===== src/rtl/hazard_scoreboard_unit.sv =====
// Hazard unit for the 5-stage pipe: forwarding, load-use, branch, memory-freeze and divider scoreboard.
// Optional saturating stall/flush counters are built when HAZARD_PERF_CNT_EN is defined.

module hsu_fwd_lane #(
    parameter int REG_AW = 5
) (
    input  logic [REG_AW-1:0] rs_e_i,
    input  logic [REG_AW-1:0] rs_d_i,
    input  logic [REG_AW-1:0] rd_m_i,
    input  logic [REG_AW-1:0] rd_w_i,
    input  logic              wr_m_i,
    input  logic              wr_w_i,
    output logic [1:0]        fwd_e_o,
    output logic              fwd_d_o
);
    always_comb begin
        fwd_e_o = 2'b00;
        if (wr_m_i && rs_e_i == rd_m_i && rs_e_i != '0)
            fwd_e_o = 2'b10;
        else if (wr_w_i && rs_e_i == rd_w_i && rs_e_i != '0)
            fwd_e_o = 2'b01;
    end

    assign fwd_d_o = wr_w_i && rs_d_i == rd_w_i && rs_d_i != '0;
endmodule

`ifdef HAZARD_PERF_CNT_EN
module hsu_sat_cnt #(
    parameter int CNT_W = 32
) (
    input  logic             clk,
    input  logic             rst_n,
    input  logic             inc_i,
    output logic [CNT_W-1:0] cnt_o
);
    logic [CNT_W-1:0] cnt_q;

    always_ff @(posedge clk) begin
        if (!rst_n)
            cnt_q <= '0;
        else if (inc_i && cnt_q != '1)
            cnt_q <= cnt_q + 1'b1;
    end

    assign cnt_o = cnt_q;
endmodule
`endif

module hazard_scoreboard_unit #(
    parameter int REG_AW = 5,
    parameter int CNT_W  = 32
) (
    input  logic              clk,
    input  logic              rst_n,
    input  logic [REG_AW-1:0] Rs1D,
    input  logic [REG_AW-1:0] Rs2D,
    input  logic [REG_AW-1:0] RdD,
    input  logic              RegWriteD,
    input  logic              IsDivD,
    input  logic [REG_AW-1:0] Rs1E,
    input  logic [REG_AW-1:0] Rs2E,
    input  logic [REG_AW-1:0] RdE,
    input  logic              PCSrcE,
    input  logic              ResultSrcE0,
    input  logic              DivStartE,
    input  logic [REG_AW-1:0] RdM,
    input  logic [REG_AW-1:0] RdW,
    input  logic              RegWriteM,
    input  logic              RegWriteW,
    input  logic              MemReqM,
    input  logic              MemReadyM,
    input  logic              DivValidW,
    input  logic [REG_AW-1:0] DivRdW,
    output logic [1:0]        ForwardAE,
    output logic [1:0]        ForwardBE,
    output logic              Forwardr1D,
    output logic              Forwardr2D,
    output logic              StallF,
    output logic              StallD,
    output logic              StallE,
    output logic              StallM,
    output logic              FlushD,
    output logic              FlushE,
    output logic              FlushW,
    output logic [CNT_W-1:0]  LoadStallCnt,
    output logic [CNT_W-1:0]  DivStallCnt,
    output logic [CNT_W-1:0]  MemStallCnt,
    output logic [CNT_W-1:0]  FlushCnt,
    output logic              DivBusy
);
    localparam int NUM_REGS = 2 ** REG_AW;

    // ---------------- forwarding, one lane per source operand ----------------
    logic [1:0][REG_AW-1:0] rs_e, rs_d;
    logic [1:0][1:0]        fwd_e;
    logic [1:0]             fwd_d;

    assign rs_e = {Rs2E, Rs1E};
    assign rs_d = {Rs2D, Rs1D};

    for (genvar g = 0; g < 2; g++) begin : g_fwd
        hsu_fwd_lane #(.REG_AW(REG_AW)) u_lane (
            .rs_e_i  (rs_e[g]),
            .rs_d_i  (rs_d[g]),
            .rd_m_i  (RdM),
            .rd_w_i  (RdW),
            .wr_m_i  (RegWriteM),
            .wr_w_i  (RegWriteW),
            .fwd_e_o (fwd_e[g]),
            .fwd_d_o (fwd_d[g])
        );
    end

    assign ForwardAE  = fwd_e[0];
    assign ForwardBE  = fwd_e[1];
    assign Forwardr1D = fwd_d[0];
    assign Forwardr2D = fwd_d[1];

    // ---------------- divider scoreboard ----------------
    logic [NUM_REGS-1:0] busy_q, busy_d;
    logic                div_busy_q, div_busy_d;
    logic [NUM_REGS-1:0] sb_busy;
    logic                sb_div;
    logic                div_accept;

    // Scoreboard reads are masked while reset is held so stale state never stalls.
    assign sb_busy = busy_q & {NUM_REGS{rst_n}};
    assign sb_div  = div_busy_q & rst_n;

    // A start while busy is illegal upstream; dropping it keeps the scoreboard consistent.
    assign div_accept = DivStartE && !StallE && !div_busy_q;

    always_comb begin
        busy_d     = busy_q;
        div_busy_d = div_busy_q;
        if (DivValidW) begin
            div_busy_d     = 1'b0;
            busy_d[DivRdW] = 1'b0;
        end
        if (div_accept) begin
            div_busy_d  = 1'b1;
            busy_d[RdE] = 1'b1;
        end
        busy_d[0] = 1'b0;
    end

    always_ff @(posedge clk) begin
        if (!rst_n) begin
            busy_q     <= '0;
            div_busy_q <= 1'b0;
        end else begin
            busy_q     <= busy_d;
            div_busy_q <= div_busy_d;
        end
    end

    assign DivBusy = div_busy_q;

    // ---------------- hazard detection ----------------
    logic mem_stall, load_hz, div_hz;
    logic div_hz_sb, div_hz_fly, div_hz_issue;

    assign mem_stall = MemReqM && !MemReadyM;
    assign load_hz   = ResultSrcE0 && RdE != '0 && (Rs1D == RdE || Rs2D == RdE);

    assign div_hz_sb    = sb_busy[Rs1D] || sb_busy[Rs2D] || (RegWriteD && sb_busy[RdD]);
    // Covers the cycle before the busy bit becomes visible.
    assign div_hz_fly   = DivStartE && RdE != '0 &&
                          (RdE == Rs1D || RdE == Rs2D || (RegWriteD && RdE == RdD));
    assign div_hz_issue = IsDivD && (sb_div || DivStartE);
    assign div_hz       = div_hz_sb || div_hz_fly || div_hz_issue;

    always_comb begin
        StallF = 1'b0;
        StallD = 1'b0;
        StallE = 1'b0;
        StallM = 1'b0;
        FlushD = 1'b0;
        FlushE = 1'b0;
        FlushW = 1'b0;
        if (mem_stall) begin
            StallF = 1'b1;
            StallD = 1'b1;
            StallE = 1'b1;
            StallM = 1'b1;
            FlushW = 1'b1;
        end else if (PCSrcE) begin
            FlushD = 1'b1;
            FlushE = 1'b1;
        end else if (load_hz || div_hz) begin
            StallF = 1'b1;
            StallD = 1'b1;
            FlushE = 1'b1;
        end
    end

    // ---------------- performance counters ----------------
`ifdef HAZARD_PERF_CNT_EN
    logic [3:0]            cnt_ev;
    logic [3:0][CNT_W-1:0] cnt;

    // Events count only when they win priority in that cycle.
    assign cnt_ev[0] = load_hz && !mem_stall && !PCSrcE;
    assign cnt_ev[1] = div_hz && !mem_stall && !PCSrcE;
    assign cnt_ev[2] = mem_stall;
    assign cnt_ev[3] = PCSrcE && !mem_stall;

    for (genvar g = 0; g < 4; g++) begin : g_cnt
        hsu_sat_cnt #(.CNT_W(CNT_W)) u_cnt (
            .clk   (clk),
            .rst_n (rst_n),
            .inc_i (cnt_ev[g]),
            .cnt_o (cnt[g])
        );
    end

    assign LoadStallCnt = cnt[0];
    assign DivStallCnt  = cnt[1];
    assign MemStallCnt  = cnt[2];
    assign FlushCnt     = cnt[3];
`else
    assign LoadStallCnt = '0;
    assign DivStallCnt  = '0;
    assign MemStallCnt  = '0;
    assign FlushCnt     = '0;
`endif
endmodule


===== config.mk =====
export PLATFORM = asap7
export DESIGN_NAME = hazard_scoreboard_unit
export DESIGN_NICKNAME = d
export VERILOG_FILES = /design/src/rtl/hazard_scoreboard_unit.sv
export SDC_FILE = /design/constraint.sdc
export NUM_CORES = 1
export LEC_CHECK = 0
export BUFFER_PORTS_ARGS = -buffer_cell BUFx4_ASAP7_75t_R
export CELL_PAD_IN_SITES_DETAIL_PLACEMENT = 1
export CELL_PAD_IN_SITES_GLOBAL_PLACEMENT = 2
export CORE_ASPECT_RATIO = 0.7
export CORE_UTILIZATION = 25
export CORNER = WC
export CTS_CLUSTER_SIZE = 16
export DETAILED_ROUTE_END_ITERATION = 16
export PLACE_DENSITY_LB_ADDON = 0.1
export REMOVE_ABC_BUFFERS = 1
export SLEW_MARGIN = 20
export SYNTH_ARGS = -nofsm -noshare
export SYNTH_HDL_FRONTEND = slang
export SYNTH_HIERARCHICAL = 1
export SYNTH_MINIMUM_KEEP_SIZE = 0
export SYNTH_SLANG_ARGS = --single-unit

===== constraint.sdc =====
# times in ps, capacitances in fF
create_clock -name clk -period 619 [get_ports clk]
set_input_delay 123.8 -clock clk [delete_from_list [all_inputs] [get_ports clk]]
set_output_delay 123.8 -clock clk [all_outputs]
set_load 0.5 [all_outputs]

# Yosys cells after proc, flatten, opt, wreduce, memory -nomap -nowiden

Cells that the tools add are included.
Widths: inputs -> output; s select.

Equality and inequality tests: 11
Multiplexer cells: 26
Bitwise gates (word level): 5
Order comparisons: 7
Reductions and logical operators: 42

Operators with widths:

| operator           | number |
|---|---|
| $and 32x32->32     | 2 |
| $mux 32            | 2 |
| $eq 5x5->1         | 11 |
| $not 32->32        | 1 |
| $or 32x32->32      | 1 |
| $lt 5x6->1 const B | 5 |
| $reduce_bool 5->1  | 5 |
| $logic_and 1x1->1  | 24 |
| $mux 1             | 17 |
| $bmux 1 s5         | 3 |
| $demux 1 s5        | 2 |
| $ge 5x1->1 const B | 2 |
| $logic_or 1x1->1   | 9 |
| $mux 2             | 2 |
| $logic_not 1->1    | 3 |
| $reduce_bool 2->1  | 1 |
| $and 1x1->1        | 1 |

Output and inout port bits: 142
Input bits: 57
Flip-flop bits (word level): 33
Logic and storage cells: 94

# Depth between registers and ports, before layout

Gate-level depths: netlist of the first run.

Depth in word-level cells: 11
Mapped depth: 10
Depth with buffers taken out: 7

# By module

The synthesis of the first run kept the hierarchy.

By module, submodules not included:

| module                 | cells an instance | seq. area each (um^2) | times used | area an instance (um^2) |
|---|---|---|---|---|
| hazard_scoreboard_unit | 546               | 9.331                 | 1          | 53.407 |
| hsu_fwd_lane           | 33                | 0.000                 | 2          | 3.835 |

# Worst setup path after synthesis of the first run

Ideal clock, no wire load.

Path kind: input to output
Start point: input RdD[0]
End point: output StallF
Path buffers: 3
Data required time: 495.2 ps
Stages on the path: 9
Path slack: -12.5 ps
Arrival: 507.7 ps
Cell sequence: BUFx6f > BUFx12f > OA211x2 > OA211x2 > OR4x1 > AO32x1 > OR5x1 > AO21x1 > BUFx2

Longest elaborated chain between the ends: 10
Elaborated cells between the ends (all ways): 14
Classes of those cells: eq/ne (1); mux (5); reduce/logical (8)

Ends and longest elaborated chain:

| element                                                           | line     | source |
|---|---|---|
| start: declaration                                                | 57       | `input logic [REG_AW-1:0] RdD,` |
| $bmux 1 s5 or $eq 5x5->1 (tied branches)                          | 166, 169 |  |
| $mux 1 (not written as such) or $logic_and 1x1->1 (tied branches) | 166, 169 |  |
| $logic_and 1x1->1 or $logic_or 1x1->1 (tied branches)             | 166, 169 |  |
| $logic_or 1x1->1 or $logic_and 1x1->1 (tied branches)             | 166, 168 |  |
| $logic_or 1x1->1 (*) (2 in a row)                                 | 171      | `assign div_hz = div_hz_sb \|\| div_hz_fly \|\| div_hz_issue;` |
| $logic_or 1x1->1 (*)                                              | 190      | `end else if (load_hz \|\| div_hz) begin` |
| $mux 1 (*) (3 in a row)                                           | --       |  |
| end: declaration                                                  | 78       | `output logic StallF,` |

Every way passes the cells marked *; elsewhere a longest branch is shown, timed or not. The select of a mux whose other input is x is not followed.

# Worst setup path in the final report of the first run

Start point: register busy_q[5]
End point: output StallF

Longest elaborated chain between the ends: 11
Elaborated cells between the ends (all ways): 16
Classes of those cells: mux (9); bitwise (1); reduce/logical (6)

Ends and longest elaborated chain:

| element                                               | line | source |
|---|---|---|
| start: declaration                                    | 120  | `logic [NUM_REGS-1:0] busy_q, busy_d;` |
| start signal: assignment                              | 152  | `busy_q <= busy_d;` |
| $and 32x32->32 (*)                                    | 127  | `assign sb_busy = busy_q & {NUM_REGS{rst_n}};` |
| $bmux 1 s5                                            | 166  | `assign div_hz_sb = sb_busy[Rs1D] \|\| sb_busy[Rs2D] \|\| (RegWriteD && sb_busy[RdD]);` |
| $mux 1 (not written as such)                          | 166  |  |
| $logic_or 1x1->1 or $logic_and 1x1->1 (tied branches) | 166  |  |
| $logic_or 1x1->1 (*)                                  | 166  |  |
| $logic_or 1x1->1 (*) (2 in a row)                     | 171  |  |
| $logic_or 1x1->1 (*)                                  | 190  |  |
| $mux 1 (*)                                            | 190  |  |
| $mux 1 (*)                                            | 187  | `end else if (PCSrcE) begin` |
| $mux 1 (*)                                            | 181  | `if (mem_stall) begin` |

Marks and branches as above.

==> results of run 1 <==
==> repair_timing <==
item                                    CTS  global route
setup buffers                             1             0
pin swaps                                 9             1
gates resized for setup                   4             0
endpoints found under the hold margin     0             0
endpoints found under the setup margin    3             3
==> per-layer routing <==
layer	up-vias	routed length [um]	share of wire, %	GRT usage (%)
M1	1990	-	-	-
M2	2936	979	46	20.6
M3	386	821	38	12.9
M4	152	193	9.0	3.32
M5	0	141	6.6	3.36
M6	0	0	0	0
M7	-	0	0	0
==> cells by family after synthesis <==
group           count (synthesis)
other cells                     1
simple gates                  158
xor+xnor                       26
compound gates                134
buf+inv                       261
flops                          32
==> cell usage in the layout, fill, tap and decap left out, types with 3 or more instances in the layout <==
| cell type | synthesis | final |
|---|---|---|
| AO22x1_ASAP7_75t_R | 6 | 6 |
| INVx1_ASAP7_75t_R | 74 | 74 |
| AO21x1_ASAP7_75t_R | 36 | 36 |
| AND2x2_ASAP7_75t_R | 12 | 12 |
| AND3x1_ASAP7_75t_R | 33 | 33 |
| OA21x2_ASAP7_75t_R | 9 | 9 |
| AND4x1_ASAP7_75t_R | 6 | 6 |
| BUFx4_ASAP7_75t_R | 0 | 72 |
| TIELOx1_ASAP7_75t_R | 1 | 128 |
| AO221x1_ASAP7_75t_R | 12 | 12 |
| AO32x1_ASAP7_75t_R | 28 | 28 |
| BUFx4f_ASAP7_75t_R | 1 | 3 |
| OR5x1_ASAP7_75t_R | 4 | 4 |
| OR4x1_ASAP7_75t_R | 10 | 10 |
| NOR2x1_ASAP7_75t_R | 28 | 28 |
| OR3x1_ASAP7_75t_R | 3 | 3 |
| BUFx3_ASAP7_75t_R | 5 | 15 |
| BUFx6f_ASAP7_75t_R | 3 | 7 |
| NAND2x1_ASAP7_75t_R | 52 | 52 |
| BUFx2_ASAP7_75t_R | 175 | 50 |
| OA211x2_ASAP7_75t_R | 33 | 33 |
| XNOR2x2_ASAP7_75t_R | 26 | 26 |
| DFFHQNx1_ASAP7_75t_R | 32 | 32 |
| AND5x1_ASAP7_75t_R | 4 | 4 |
| OA222x2_ASAP7_75t_R | 3 | 3 |
==> flip-flops by register name, indices dropped and copies added (netlist names) <==
register and cells:
busy_q 31, DivBusy 1
==> final timing paths <==
check                           slack [ps]  startpoint    endpoint  cells after the start
worst min-delay path                    98   DivValidW     DivBusy                      3
worst max register to register         282     DivBusy   busy_q[5]                      3
worst max-delay path                   -91   busy_q[5]      StallF                      8
worst min register to register         111  busy_q[20]  busy_q[20]                      2
==> worst max-delay path, delay by kind of cell, from the launching register on <==
family	cells	cell delay [ps]
buffers and inverters	2	79
flip-flops	1	108
AO/OA/AOI/OAI	4	230
AND/OR/NAND/NOR	2	85
==> layout make-up <==
| class | count | area (um^2) | area share (%) |
|---|---|---|---|
| Clock buffer | 8 | 0.773 | 1.12 |
| Inverter | 75 | 3.30 | 4.78 |
| Tap cell | 96 | 2.80 | 4.06 |
| Sequential cell | 32 | 9.33 | 13.5 |
| Multi-Input combinational cell | 318 | 34.1 | 49.5 |
| Timing Repair Buffer | 140 | 13.0 | 18.9 |
| Tie cell | 128 | 5.60 | 8.12 |
==> where the power goes <==
part | total, mW | switching, mW | internal (mW)
sequential | 0.0494 | 0.000479 | 0.0489
clock | 0.0339 | 0.0178 | 0.0161
combinational | 0.0566 | 0.0273 | 0.0287
total | 0.140 | 0.0455 | 0.0937
==> reports/results.md, run 1 <==
| Item | This run | Unit |
|---|---|---|
| Headroom to the max-slew limit | 55.1 | % |
| Synth top area share | 20.9 | % |
| Maximum root-to-sink buffer count | 2 | - |
| Horiz. Die Dim | 20.7 | um |
| Count of distinct cell types in the synthesized netlist | 33 | - |
| Total via count in the routed design | 5464 | - |
| Slew at the pin with the worst max-slew slack | 144 | ps |
| Starting density of the core | 25.3 | % |
| Combined area of all synthesized cells | 61.1 | um^2 |
| Highest clock rate | 1410 | MHz |
| Inst Count DP | 788 | - |
| Final number of setup-violating endpoints | 3 | - |
| Layout Area Growth over Synthesis | 12.9 | % |
| Clock latency reported for the late side of the worst-skew pair | 85 | ps |
| Wirelength, routed | 2140 | um |
| Cell row count | 48 | - |
| Mean number of vias per cell | 6.86 | - |
| Total CTS buffers | 5 | - |
| Ant. Diodes | 0 | - |
| Leak | 767 | nW |
| Area after detailed placement | 68.0 | um^2 |
| Die Area | 312 | um^2 |
| Maximum number of pins on one net before global-route repair | 22 | - |
| Largest cells by area after synthesis | BUFx2_ASAP7_75t_R (21%), DFFHQNx1_ASAP7_75t_R (15%), NAND2x1_ASAP7_75t_R (7.4%) | - |
| Worst clock skew on the final layout | 6.02 | ps |
| Run status | finished with violations | - |
| Critical Path Max Stage Delay | 108 | ps |
| Post-route antenna net violation count | 0 | - |
| Maximum fanout encountered on the critical timing path | 3 | - |
| Count of yosys warnings during synthesis | 34 | - |
| Setup Crit Path Kind | register to primary output | - |
| Number of buffer cells added on primary ports | 70 | - |
| Critical path's slowest cell | DFFHQNx1_ASAP7_75t_R | - |
| Global-route wire length before repair | 3020 | um |
| GRT Residual Overflow | 0 | - |
| Final Total Pwr | 0.140 | mW |
| #FFs+latches synth | 32 | - |
| Pre-CTS setup slack | -89.8 | ps |
| Synth area leader | BUFx2_ASAP7_75t_R | - |
| Std-Cell Core Area | 241 | um^2 |
| Mean area per synthesized cell | 0.0998 | um^2 |
| Clock tree from TritonCTS | built | - |
| Max cap viols | 0 | - |
| Simple-Gate Fraction of Synth Area | 24.2 | % |
| Sequential-to-total area share from yosys stat | 15.3 | % |
| Area share of xor/xnor cells in the synthesized design | 6.83 | % |
| Failing checks | negative setup slack | - |
| Pwr Density | 2030 | mW/mm^2 |
| Violation count after the first detailed-route iteration | 101 | - |
| Combined global-route utilization of all metal layers | 8.14 | % |
| Cell at the root of the clock tree | BUFx4_ASAP7_75t_R | - |
| Data arrival, critical path | 586 | ps |
| Dominant combinational cell family by area after synthesis | buffers and inverters | - |
| CP required | 495 | ps |
| Most used standard cell by instance count after synthesis | BUFx2_ASAP7_75t_R | - |
| DP Wirelength | 1840 | um |
| Final cell utilization of the core | 28.6 | % |
| Peak supply drop | 0.676 | mV |
| Routability cong. | 0.600 | - |
| Fraction of the mapped netlist area in compound gates | 24.9 | % |
| Category of the worst setup path launch point | register | - |
| Crit share post-route | 115 | % |
| Clock-pin slew reported for the worst setup and hold paths after clock tree synthesis | 35 | ps |
| Number of global-route vias before repair | 5124 | - |
| Setup ws final | -90.6 | ps |
| Cell types with the highest counts after synthesis | BUFx2_ASAP7_75t_R (175), INVx1_ASAP7_75t_R (74), NAND2x1_ASAP7_75t_R (52) | - |
| Cell Count, Final, Fillers Out | 797 | - |
| Post-Route Setup TNS | -261 | ps |
| Unrepaired setup endpoints after global routing | true | - |
| Number of ports placed on the die boundary | 199 | - |
| Filler Cell Count | 1490 | - |
| Leading register cell type out of synthesis | DFFHQNx1_ASAP7_75t_R | - |
| Number of remaining DRC errors | 0 | - |
| Cell count after synthesis | 612 | - |
| Post-route minimum period | 710 | ps |
| Number of H-tree branching levels | 2 | - |
| Endpoint type of the worst setup path | primary output | - |
| CTS Hold Bufs | 0 | - |
| Adder-Cell Fraction of Synth Area | 0 | % |
| Routed wire length per instance | 2.68 | um |
| Finished Cell Area | 68.9 | um^2 |
| Final hold violation count | 0 | - |
| CP Cell Sequence | BUFx3, NAND2x1, OA211x2, OA33x2, AO33x2, OR5x1, AO21x1, BUFx4f | - |
| Count of clock tree sinks | 32 | - |
| Hold crit path type | input pin to register | - |
| Final Net Count | 757 | - |
| Async set-reset flop share out of synthesis | 0 | % |
| Height of the chip | 15.1 | um |
| Max-slew violation total from the final report | 0 | - |
| Worst Hold Slack | 97.5 | ps |
| Share of cells above drive strength 1 | 34.4 | % |
| Initial DRT Pass Iterations | 4 | - |
Note: power is estimated with default switching activity, not from simulation.
==> run 2: changes to the inputs <==
--- a/config.mk
+++ b/config.mk
@@ -18,6 +18,4 @@
 export SLEW_MARGIN = 20
 export SYNTH_ARGS = -nofsm -noshare
 export SYNTH_HDL_FRONTEND = slang
-export SYNTH_HIERARCHICAL = 1
-export SYNTH_MINIMUM_KEEP_SIZE = 0
 export SYNTH_SLANG_ARGS = --single-unit
==> constraint.sdc (replaced) <==
# times in ps, capacitances in fF
create_clock -name clk -period 619 [get_ports clk]
set_input_delay 61.9 -clock clk [delete_from_list [all_inputs] [get_ports clk]]
set_output_delay 61.9 -clock clk [all_outputs]
set_load 0.5 [all_outputs]
==> run 2 against run 1 <==
The run still ends with negative setup slack unresolved. Fmax grew 8.7%. Global-route usage shrank 0.54 points. First-iteration DRC count grew 40%. Synthesized cell count shrank 3.6%. Setup slack gained 57 ps. Clock-buffer cell count shrank 1. Critical path type unchanged. Highest routed layer unchanged.
==> reports/results.md, run 2 <==
| Item | This run | Unit | vs previous |
|---|---|---|---|
| Post-route minimum period | 653 | ps | -56.7 ps |
| Slew at the pin with the worst max-slew slack | 121 | ps | -23.0 ps |
| Max cap viols | 0 | - | unchanged |
| Number of buffer cells added on primary ports | 70 | - | unchanged |
| Routed wire length per instance | 2.76 | um | +2.8% |
| M3 wire length | 824 | um | +0.37% |
| Cell types with the highest counts after synthesis | BUFx2_ASAP7_75t_R (174), INVx1_ASAP7_75t_R (66), OA211x2_ASAP7_75t_R (64) | - |  |
| Total CTS buffers | 5 | - | unchanged |
| Hold crit path type | input pin to register | - |  |
| Height of the chip | 14.9 | um | -1.1% |
| Count of yosys warnings during synthesis | 1 | - | -97% |
| Largest cells by area after synthesis | BUFx2_ASAP7_75t_R (21%), DFFHQNx1_ASAP7_75t_R (16%), OA211x2_ASAP7_75t_R (13%) | - |  |
| Highest clock rate | 1530 | MHz | +8.7% |
| Crit share post-route | 105 | % | -9.2 points |
| Critical path endpoint | StallD | - |  |
| Maximum fanout encountered on the critical timing path | 4 | - | +1 |
| Most used standard cell by instance count after synthesis | BUFx2_ASAP7_75t_R | - |  |
| Wirelength, routed | 1980 | um | -7.3% |
| Worst clock skew on the final layout | 4.28 | ps | -1.74 ps |
| Final number of setup-violating endpoints | 3 | - | unchanged |
| DP Wirelength | 1650 | um | -10% |
| Cell count after synthesis | 590 | - | -3.6% |
| Initial DRT Pass Iterations | 4 | - | unchanged |
| Cell at the root of the clock tree | BUFx4_ASAP7_75t_R | - |  |
| Setup ws final | -34.0 | ps | +56.7 ps |
| Max-slew violation total from the final report | 0 | - | unchanged |
| Unrepaired setup endpoints after global routing | true | - |  |
| Maximum number of pins on one net before global-route repair | 34 | - | +55% |
| Count of clock tree sinks | 32 | - | unchanged |
| Combined area of all synthesized cells | 59.6 | um^2 | -2.5% |
| Maximum root-to-sink buffer count | 2 | - | unchanged |
| Std-Cell Core Area | 234 | um^2 | -3.2% |
| Sequential-to-total area share from yosys stat | 15.7 | % | +0.39 points |
| Number of flip-flops in the largest register | 31 | - | unchanged |
| Async set-reset flop share out of synthesis | 0 | % | unchanged |
| Horiz. Die Dim | 20.4 | um | -1.1% |
| Launch point of the worst hold path | DivValidW | - |  |
| Number of remaining DRC errors | 0 | - | unchanged |
| Filler Cell Count | 1380 | - | -7.4% |
| Clock latency reported for the late side of the worst-skew pair | 79 | ps | -5 ps |
| Most common cell after layout, fill and taps aside | TIELOx1_ASAP7_75t_R | - |  |
| #FFs+latches synth | 32 | - | unchanged |
| Die Area | 305 | um^2 | -2.2% |
| Endpoint type of the worst setup path | primary output | - |  |
| Peak supply drop | 0.775 | mV | +15% |
| Number of ports placed on the die boundary | 199 | - | unchanged |
| Failing checks | negative setup slack | - |  |
| Global-route wire length before repair | 2830 | um | -6.4% |
| Clock tree from TritonCTS | built | - |  |
| Startpoint of the worst-slack reg-to-reg timing path | DivBusy | - |  |
| Cell Count, Final, Fillers Out | 719 | - | -9.8% |
| GRT Residual Overflow | 0 | - | unchanged |
| Layout Area Growth over Synthesis | 5.75 | % |  |
| CP required | 557 | ps | +62 ps |
| Starting density of the core | 25.5 | % | +0.19 points |
| Total via count in the routed design | 4965 | - | -9.1% |
| Routability cong. | 0.573 | - | -4.5% |
| Crit Reg-Reg Endpoint | busy_q[15] | - |  |
| Post-Route Setup TNS | -86.4 | ps | +175 ps |
| Number of global-route vias before repair | 4682 | - | -8.6% |
| Final hold violation count | 0 | - | unchanged |
| Synth area leader | BUFx2_ASAP7_75t_R | - |  |
| Mean number of vias per cell | 6.91 | - | +0.73% |
| Final Net Count | 682 | - | -9.9% |
| Final cell utilization of the core | 27.0 | % | -1.6 points |
| Violation count after the first detailed-route iteration | 141 | - | +40% |
| Leading register cell type out of synthesis | DFFHQNx1_ASAP7_75t_R | - |  |
| Largest Register | busy_q | - |  |
| Reg2reg path depth | 3 | - | unchanged |
| Inst Count DP | 709 | - | -10% |
| Combined global-route utilization of all metal layers | 7.60 | % | -0.54 points |
| Worst R2R Setup Slack | 298 | ps | +16 ps |
| Run status | finished with violations | - |  |
| Leak | 686 | nW | -10% |
| Synth top area share | 21.3 | % | +0.41 points |
| Category of the worst setup path launch point | register | - |  |
| Headroom to the max-slew limit | 62.3 | % | +7.2 points |
| Count of distinct cell types in the synthesized netlist | 29 | - | -12% |
| Post-route antenna net violation count | 0 | - | unchanged |
| Number of H-tree branching levels | 2 | - | unchanged |
| Share of cells above drive strength 1 | 32.8 | % | -1.6 points |
| Data arrival, critical path | 591 | ps | +5 ps |
| Setup Crit Path Kind | register to primary output | - |  |
| Ant. Diodes | 0 | - | unchanged |
| Wl on M2 | 927 | um | -5.3% |
| Commonest cells after routing, fill and taps aside | TIELOx1_ASAP7_75t_R (128), BUFx4_ASAP7_75t_R (74), INVx1_ASAP7_75t_R (66) | - |  |
| Mean area per synthesized cell | 0.101 | um^2 | +1.2% |
| Clock-pin slew reported for the worst setup and hold paths after clock tree synthesis | 31 | ps | -4 ps |
| Pwr Density | 2110 | mW/mm^2 | +3.8% |
| Beginning of the critical path | busy_q[3] | - |  |
| Cell row count | 47 | - | -2.1% |
| M4 routed wirelength | 133 | um | -31% |
-- run 2: worst max-delay path, cell delays in order (launching register included) --
cell                  delay [ps]
DFFHQNx1_ASAP7_75t_R          82
BUFx6f_ASAP7_75t_R            34
NAND2x1_ASAP7_75t_R           14
OA211x2_ASAP7_75t_R           55
OA211x2_ASAP7_75t_R           51
OR4x1_ASAP7_75t_R             55
AO33x2_ASAP7_75t_R            66
OR5x1_ASAP7_75t_R             69
AO21x2_ASAP7_75t_R            44
BUFx4_ASAP7_75t_R             39
-- run 2: timing repair --
| action | in CTS | in global routing |
|---|---|---|
| gates resized for setup | 2 | 0 |
| pin swaps | 0 | 1 |
| hold buffers | 0 | 0 |
| endpoints found under the setup margin | 3 | 3 |
| setup buffers | 3 | 0 |
-- run 2: through the flow --
step / hold slack, ps / cell area, um^2 / setup WS (ps) / power, mW
after floorplan: 66.9 / 51.2 / 124 / 0.0785
after global placement: 118 / 61.9 / 18.0 / 0.101
after detailed placement: 118 / 61.9 / 14.2 / 0.101
after CTS: 43.4 / 63.0 / -35.8 / 0.133
after global routing: 42.0 / 63.0 / -51.9 / 0.138
final: 43.8 / 63.0 / -34.0 / 0.133
-- run 2: cell type report --
cell class              count  area, um^2  area share, %
well taps                  94        2.74           4.35
inverters                  67        2.95           4.68
flip-flops and latches     32        9.33           14.8
tie cells                 128        5.60           8.89
repair buffers             83        8.27           13.1
clock buffers               7       0.744           1.18
multi-input cells         308        33.4           53.0
-- run 2: where the power goes --
group	switching (mW)	total, mW	internal [mW]
combinational	0.0247	0.0508	0.0256
sequential	0.000516	0.0495	0.0489
clock	0.0164	0.0324	0.0160
-- run 2: layer usage --
| layer | vias to the layer above | global-route usage [%] | part of all wire [%] |
|---|---|---|---|
| M1 | 1826 | - | - |
| M2 | 2658 | 20.0 | 47 |
| M3 | 354 | 13.2 | 42 |
| M4 | 127 | 1.78 | 6.7 |
| M5 | 0 | 2.11 | 4.8 |
| M6 | 0 | 0 | 0 |
| M7 | - | 0 | 0 |
-- run 2: cells by family (layout without fill, tap and decap cells) --
group,count (synthesis),after routing,synth area share [%]
compound gates,123,123,23.6
flops,32,32,15.7
buf+inv,249,157,28.2
xor+xnor,35,35,9.42
simple gates,150,150,23.0
other cells,1,128,0.0734
-- run 2: how the worst min path moves through the flow --
stage / endpoint / depth (start not counted)
after floorplan: DivBusy / 1
after global placement: busy_q[20] / 2
after detailed placement: busy_q[20] / 2
after CTS: DivBusy / 3
after global routing: DivBusy / 3
final: DivBusy / 3
==> run 3: changes to the inputs <==
==> constraint.sdc (replaced) <==
# times in ps, capacitances in fF
create_clock -name clk -period 619 [get_ports clk]
set_input_delay 92.85 -clock clk [delete_from_list [all_inputs] [get_ports clk]]
set_output_delay 92.85 -clock clk [all_outputs]
set_load 0.5 [all_outputs]
==> run 3 against run 2 <==
First-iteration DRC count rose by 26%. Design area rose by 3.5%. Combinational power rose by 4.9%. Register-to-register slack barely moved. Utilization rose by 0.95 points. Power rose by 1.7%. Clock power barely moved. Clock-buffer cell count did not move. Via count rose by 2.9%. Non-clock buffer count rose by 29. The run still ends with negative setup slack unresolved.
==> reports/results.md, run 3 (synthesis gave the netlist of run 2 again) <==
| Item | This run | Unit | vs previous |
|---|---|---|---|
| Ant. Diodes | 0 | - | unchanged |
| Violation count after the first detailed-route iteration | 177 | - | +26% |
| Post-route minimum period | 686 | ps | +33.5 ps |
| Unrepaired setup endpoints after global routing | true | - |  |
| Crit Reg-Reg Endpoint | busy_q[26] | - |  |
| Filler Cell Count | 1422 | - | +3.0% |
| Total CTS buffers | 5 | - | unchanged |
| Clock latency reported for the late side of the worst-skew pair | 78 | ps | about the same |
| M4 routed wirelength | 179 | um | +35% |
| Height of the chip | 14.9 | um | unchanged |
| Worst clock skew on the final layout | 3.10 | ps | -1.17 ps |
| Final hold violation count | 0 | - | unchanged |
| Hold crit path type | input pin to register | - |  |
| Wl on M2 | 905 | um | -2.4% |
| Total via count in the routed design | 5108 | - | +2.9% |
| Highest clock rate | 1460 | MHz | -4.9% |
| Std-Cell Core Area | 234 | um^2 | unchanged |
| Maximum root-to-sink buffer count | 2 | - | unchanged |
| Initial DRT Pass Iterations | 4 | - | unchanged |
| Number of flip-flops in the largest register | 31 | - | unchanged |
| Post-Route Setup TNS | -187 | ps | -100 ps |
| Starting density of the core | 25.5 | % | unchanged |
| Failing checks | negative setup slack | - |  |
| Setup Crit Path Kind | register to primary output | - |  |
| Slew at the pin with the worst max-slew slack | 110 | ps | -11.0 ps |
| Routability cong. | 0.569 | - | -0.65% |
| Share of cells above drive strength 1 | 35.8 | % | +3.0 points |
| Final number of setup-violating endpoints | 3 | - | unchanged |
| Run status | finished with violations | - |  |
| GRT Residual Overflow | 0 | - | unchanged |
| Maximum number of pins on one net before global-route repair | 30 | - | -12% |
| Cell at the root of the clock tree | BUFx4_ASAP7_75t_R | - |  |
| Max-slew violation total from the final report | 0 | - | unchanged |
| Number of remaining DRC errors | 0 | - | unchanged |
| Beginning of the critical path | busy_q[3] | - |  |
| Endpoint type of the worst setup path | primary output | - |  |
| Final Net Count | 711 | - | +4.3% |
| CTS Hold Bufs | 0 | - | unchanged |
| Combined global-route utilization of all metal layers | 7.59 | % | -0.0077 points |
| Cell row count | 47 | - | unchanged |
| Largest Register | busy_q | - |  |
| Critical path endpoint | StallF | - |  |
| Maximum fanout encountered on the critical timing path | 4 | - | unchanged |
| Data arrival, critical path | 594 | ps | +3 ps |
| Peak supply drop | 0.681 | mV | -12% |
| Inst Count DP | 740 | - | +4.4% |
| Startpoint of the worst-slack reg-to-reg timing path | DivBusy | - |  |
| Number of buffer cells added on primary ports | 70 | - | unchanged |
| Count of clock tree sinks | 32 | - | unchanged |
| Area occupied by registers | 9.33 | um^2 | unchanged |
| Wirelength, routed | 1980 | um | +0.10% |
| M3 wire length | 798 | um | -3.2% |
| CP required | 526 | ps | -31 ps |
| Crit share post-route | 111 | % | +5.4 points |
| Most common cell after layout, fill and taps aside | TIELOx1_ASAP7_75t_R | - |  |
| Clock tree from TritonCTS | built | - |  |
| Commonest cells after routing, fill and taps aside | TIELOx1_ASAP7_75t_R (128), BUFx4_ASAP7_75t_R (74), INVx1_ASAP7_75t_R (66) | - |  |
| Clock-pin slew reported for the worst setup and hold paths after clock tree synthesis | 32 | ps | about the same |
| Number of H-tree branching levels | 2 | - | unchanged |
| Die Area | 305 | um^2 | unchanged |
| Headroom to the max-slew limit | 65.7 | % | +3.4 points |
| Routed wire length per instance | 2.65 | um | -3.8% |
| Leak | 719 | nW | +4.8% |
| Layout Area Growth over Synthesis | 9.47 | % |  |
| Post-route antenna net violation count | 0 | - | unchanged |
| Number of global-route vias before repair | 4775 | - | +2.0% |
| Max cap viols | 0 | - | unchanged |
| Number of ports placed on the die boundary | 199 | - | unchanged |
| Mean number of vias per cell | 6.83 | - | -1.1% |
| Footprint of the multi-input gates | 33.4 | um^2 | unchanged |
| Horiz. Die Dim | 20.4 | um | unchanged |
| Category of the worst setup path launch point | register | - |  |
| Cell Count, Final, Fillers Out | 748 | - | +4.0% |
| Reg2reg path depth | 3 | - | unchanged |
| DP Wirelength | 1680 | um | +1.7% |
| Pwr Density | 2070 | mW/mm^2 | -1.8% |
| Worst R2R Setup Slack | 298 | ps | about the same |
| Setup ws final | -67.5 | ps | -33.5 ps |
| Global-route wire length before repair | 2850 | um | +0.53% |
==> run 3: report_power, final <==
part           internal (mW)  switching [mW]
Clock                 0.0160          0.0162
Combinational         0.0275          0.0252
Sequential            0.0489        0.000529
==> run 3: worst max-delay path: stages, from the launching register on <==
cell and delay [ps]:
DFFHQNx1_ASAP7_75t_R 114, NAND2x1_ASAP7_75t_R 22, OA211x2_ASAP7_75t_R 56, OA211x2_ASAP7_75t_R 49
OR4x1_ASAP7_75t_R 58, AO33x2_ASAP7_75t_R 61, OR5x1_ASAP7_75t_R 69, AO21x2_ASAP7_75t_R 44
BUFx4_ASAP7_75t_R 40
==> run 3: timing repair <==
action / 4_1_cts / 5_1_grt
gates resized for setup: 2 / 0
pin swaps: 3 / 3
setup buffers: 0 / 1
gates cloned: 0 / 0
setup endpoints to repair: 3 / 3
==> run 3: worst min-delay path by stage <==
stage | to | start | depth (start not counted) | slack, ps
finish | DivBusy | DivValidW | 3 | 75
global placement | busy_q[24] | busy_q[24] | 2 | 117
CTS | DivBusy | DivValidW | 3 | 74
floorplan | DivBusy | rst_n | 1 | 98
global route | DivBusy | DivValidW | 3 | 74
detailed placement | busy_q[24] | busy_q[24] | 2 | 116
==> run 3: cell type report <==
cell class	instances	area share, %
tap	94	4.20
inverter	67	4.52
multi-input combinational	308	51.2
clock buffer	7	1.14
timing repair buffer	112	16.1
tie	128	8.59
sequential	32	14.3
==> run 3: layer usage <==
metal | share of wire [%] | vias to the layer above | track usage (%)
M1 | - | 1884 | -
M2 | 46 | 2700 | 19.5
M6 | 0 | 0 | 0
M4 | 9.0 | 128 | 2.50
M7 | 0 | - | 0
M5 | 5.0 | 0 | 2.24
M3 | 40 | 396 | 13.0
==> run 3: stage by stage <==
step / worst slack (ps) / cell area [um^2] / util (%) / power (mW) / hold slack (ps)
3_5_place_dp: -49.8 / 64.3 / 27.5 / 0.104 / 116
4_1_cts: -76.6 / 65.1 / 27.9 / 0.135 / 74.3
3_3_place_gp: -48.0 / 64.3 / 27.5 / 0.104 / 117
2_1_floorplan: 84.4 / 51.2 / - / 0.0785 / 97.8
6_report: -67.5 / 65.2 / 27.9 / 0.135 / 74.9
5_1_grt: -85.3 / 65.2 / 27.9 / 0.140 / 73.5
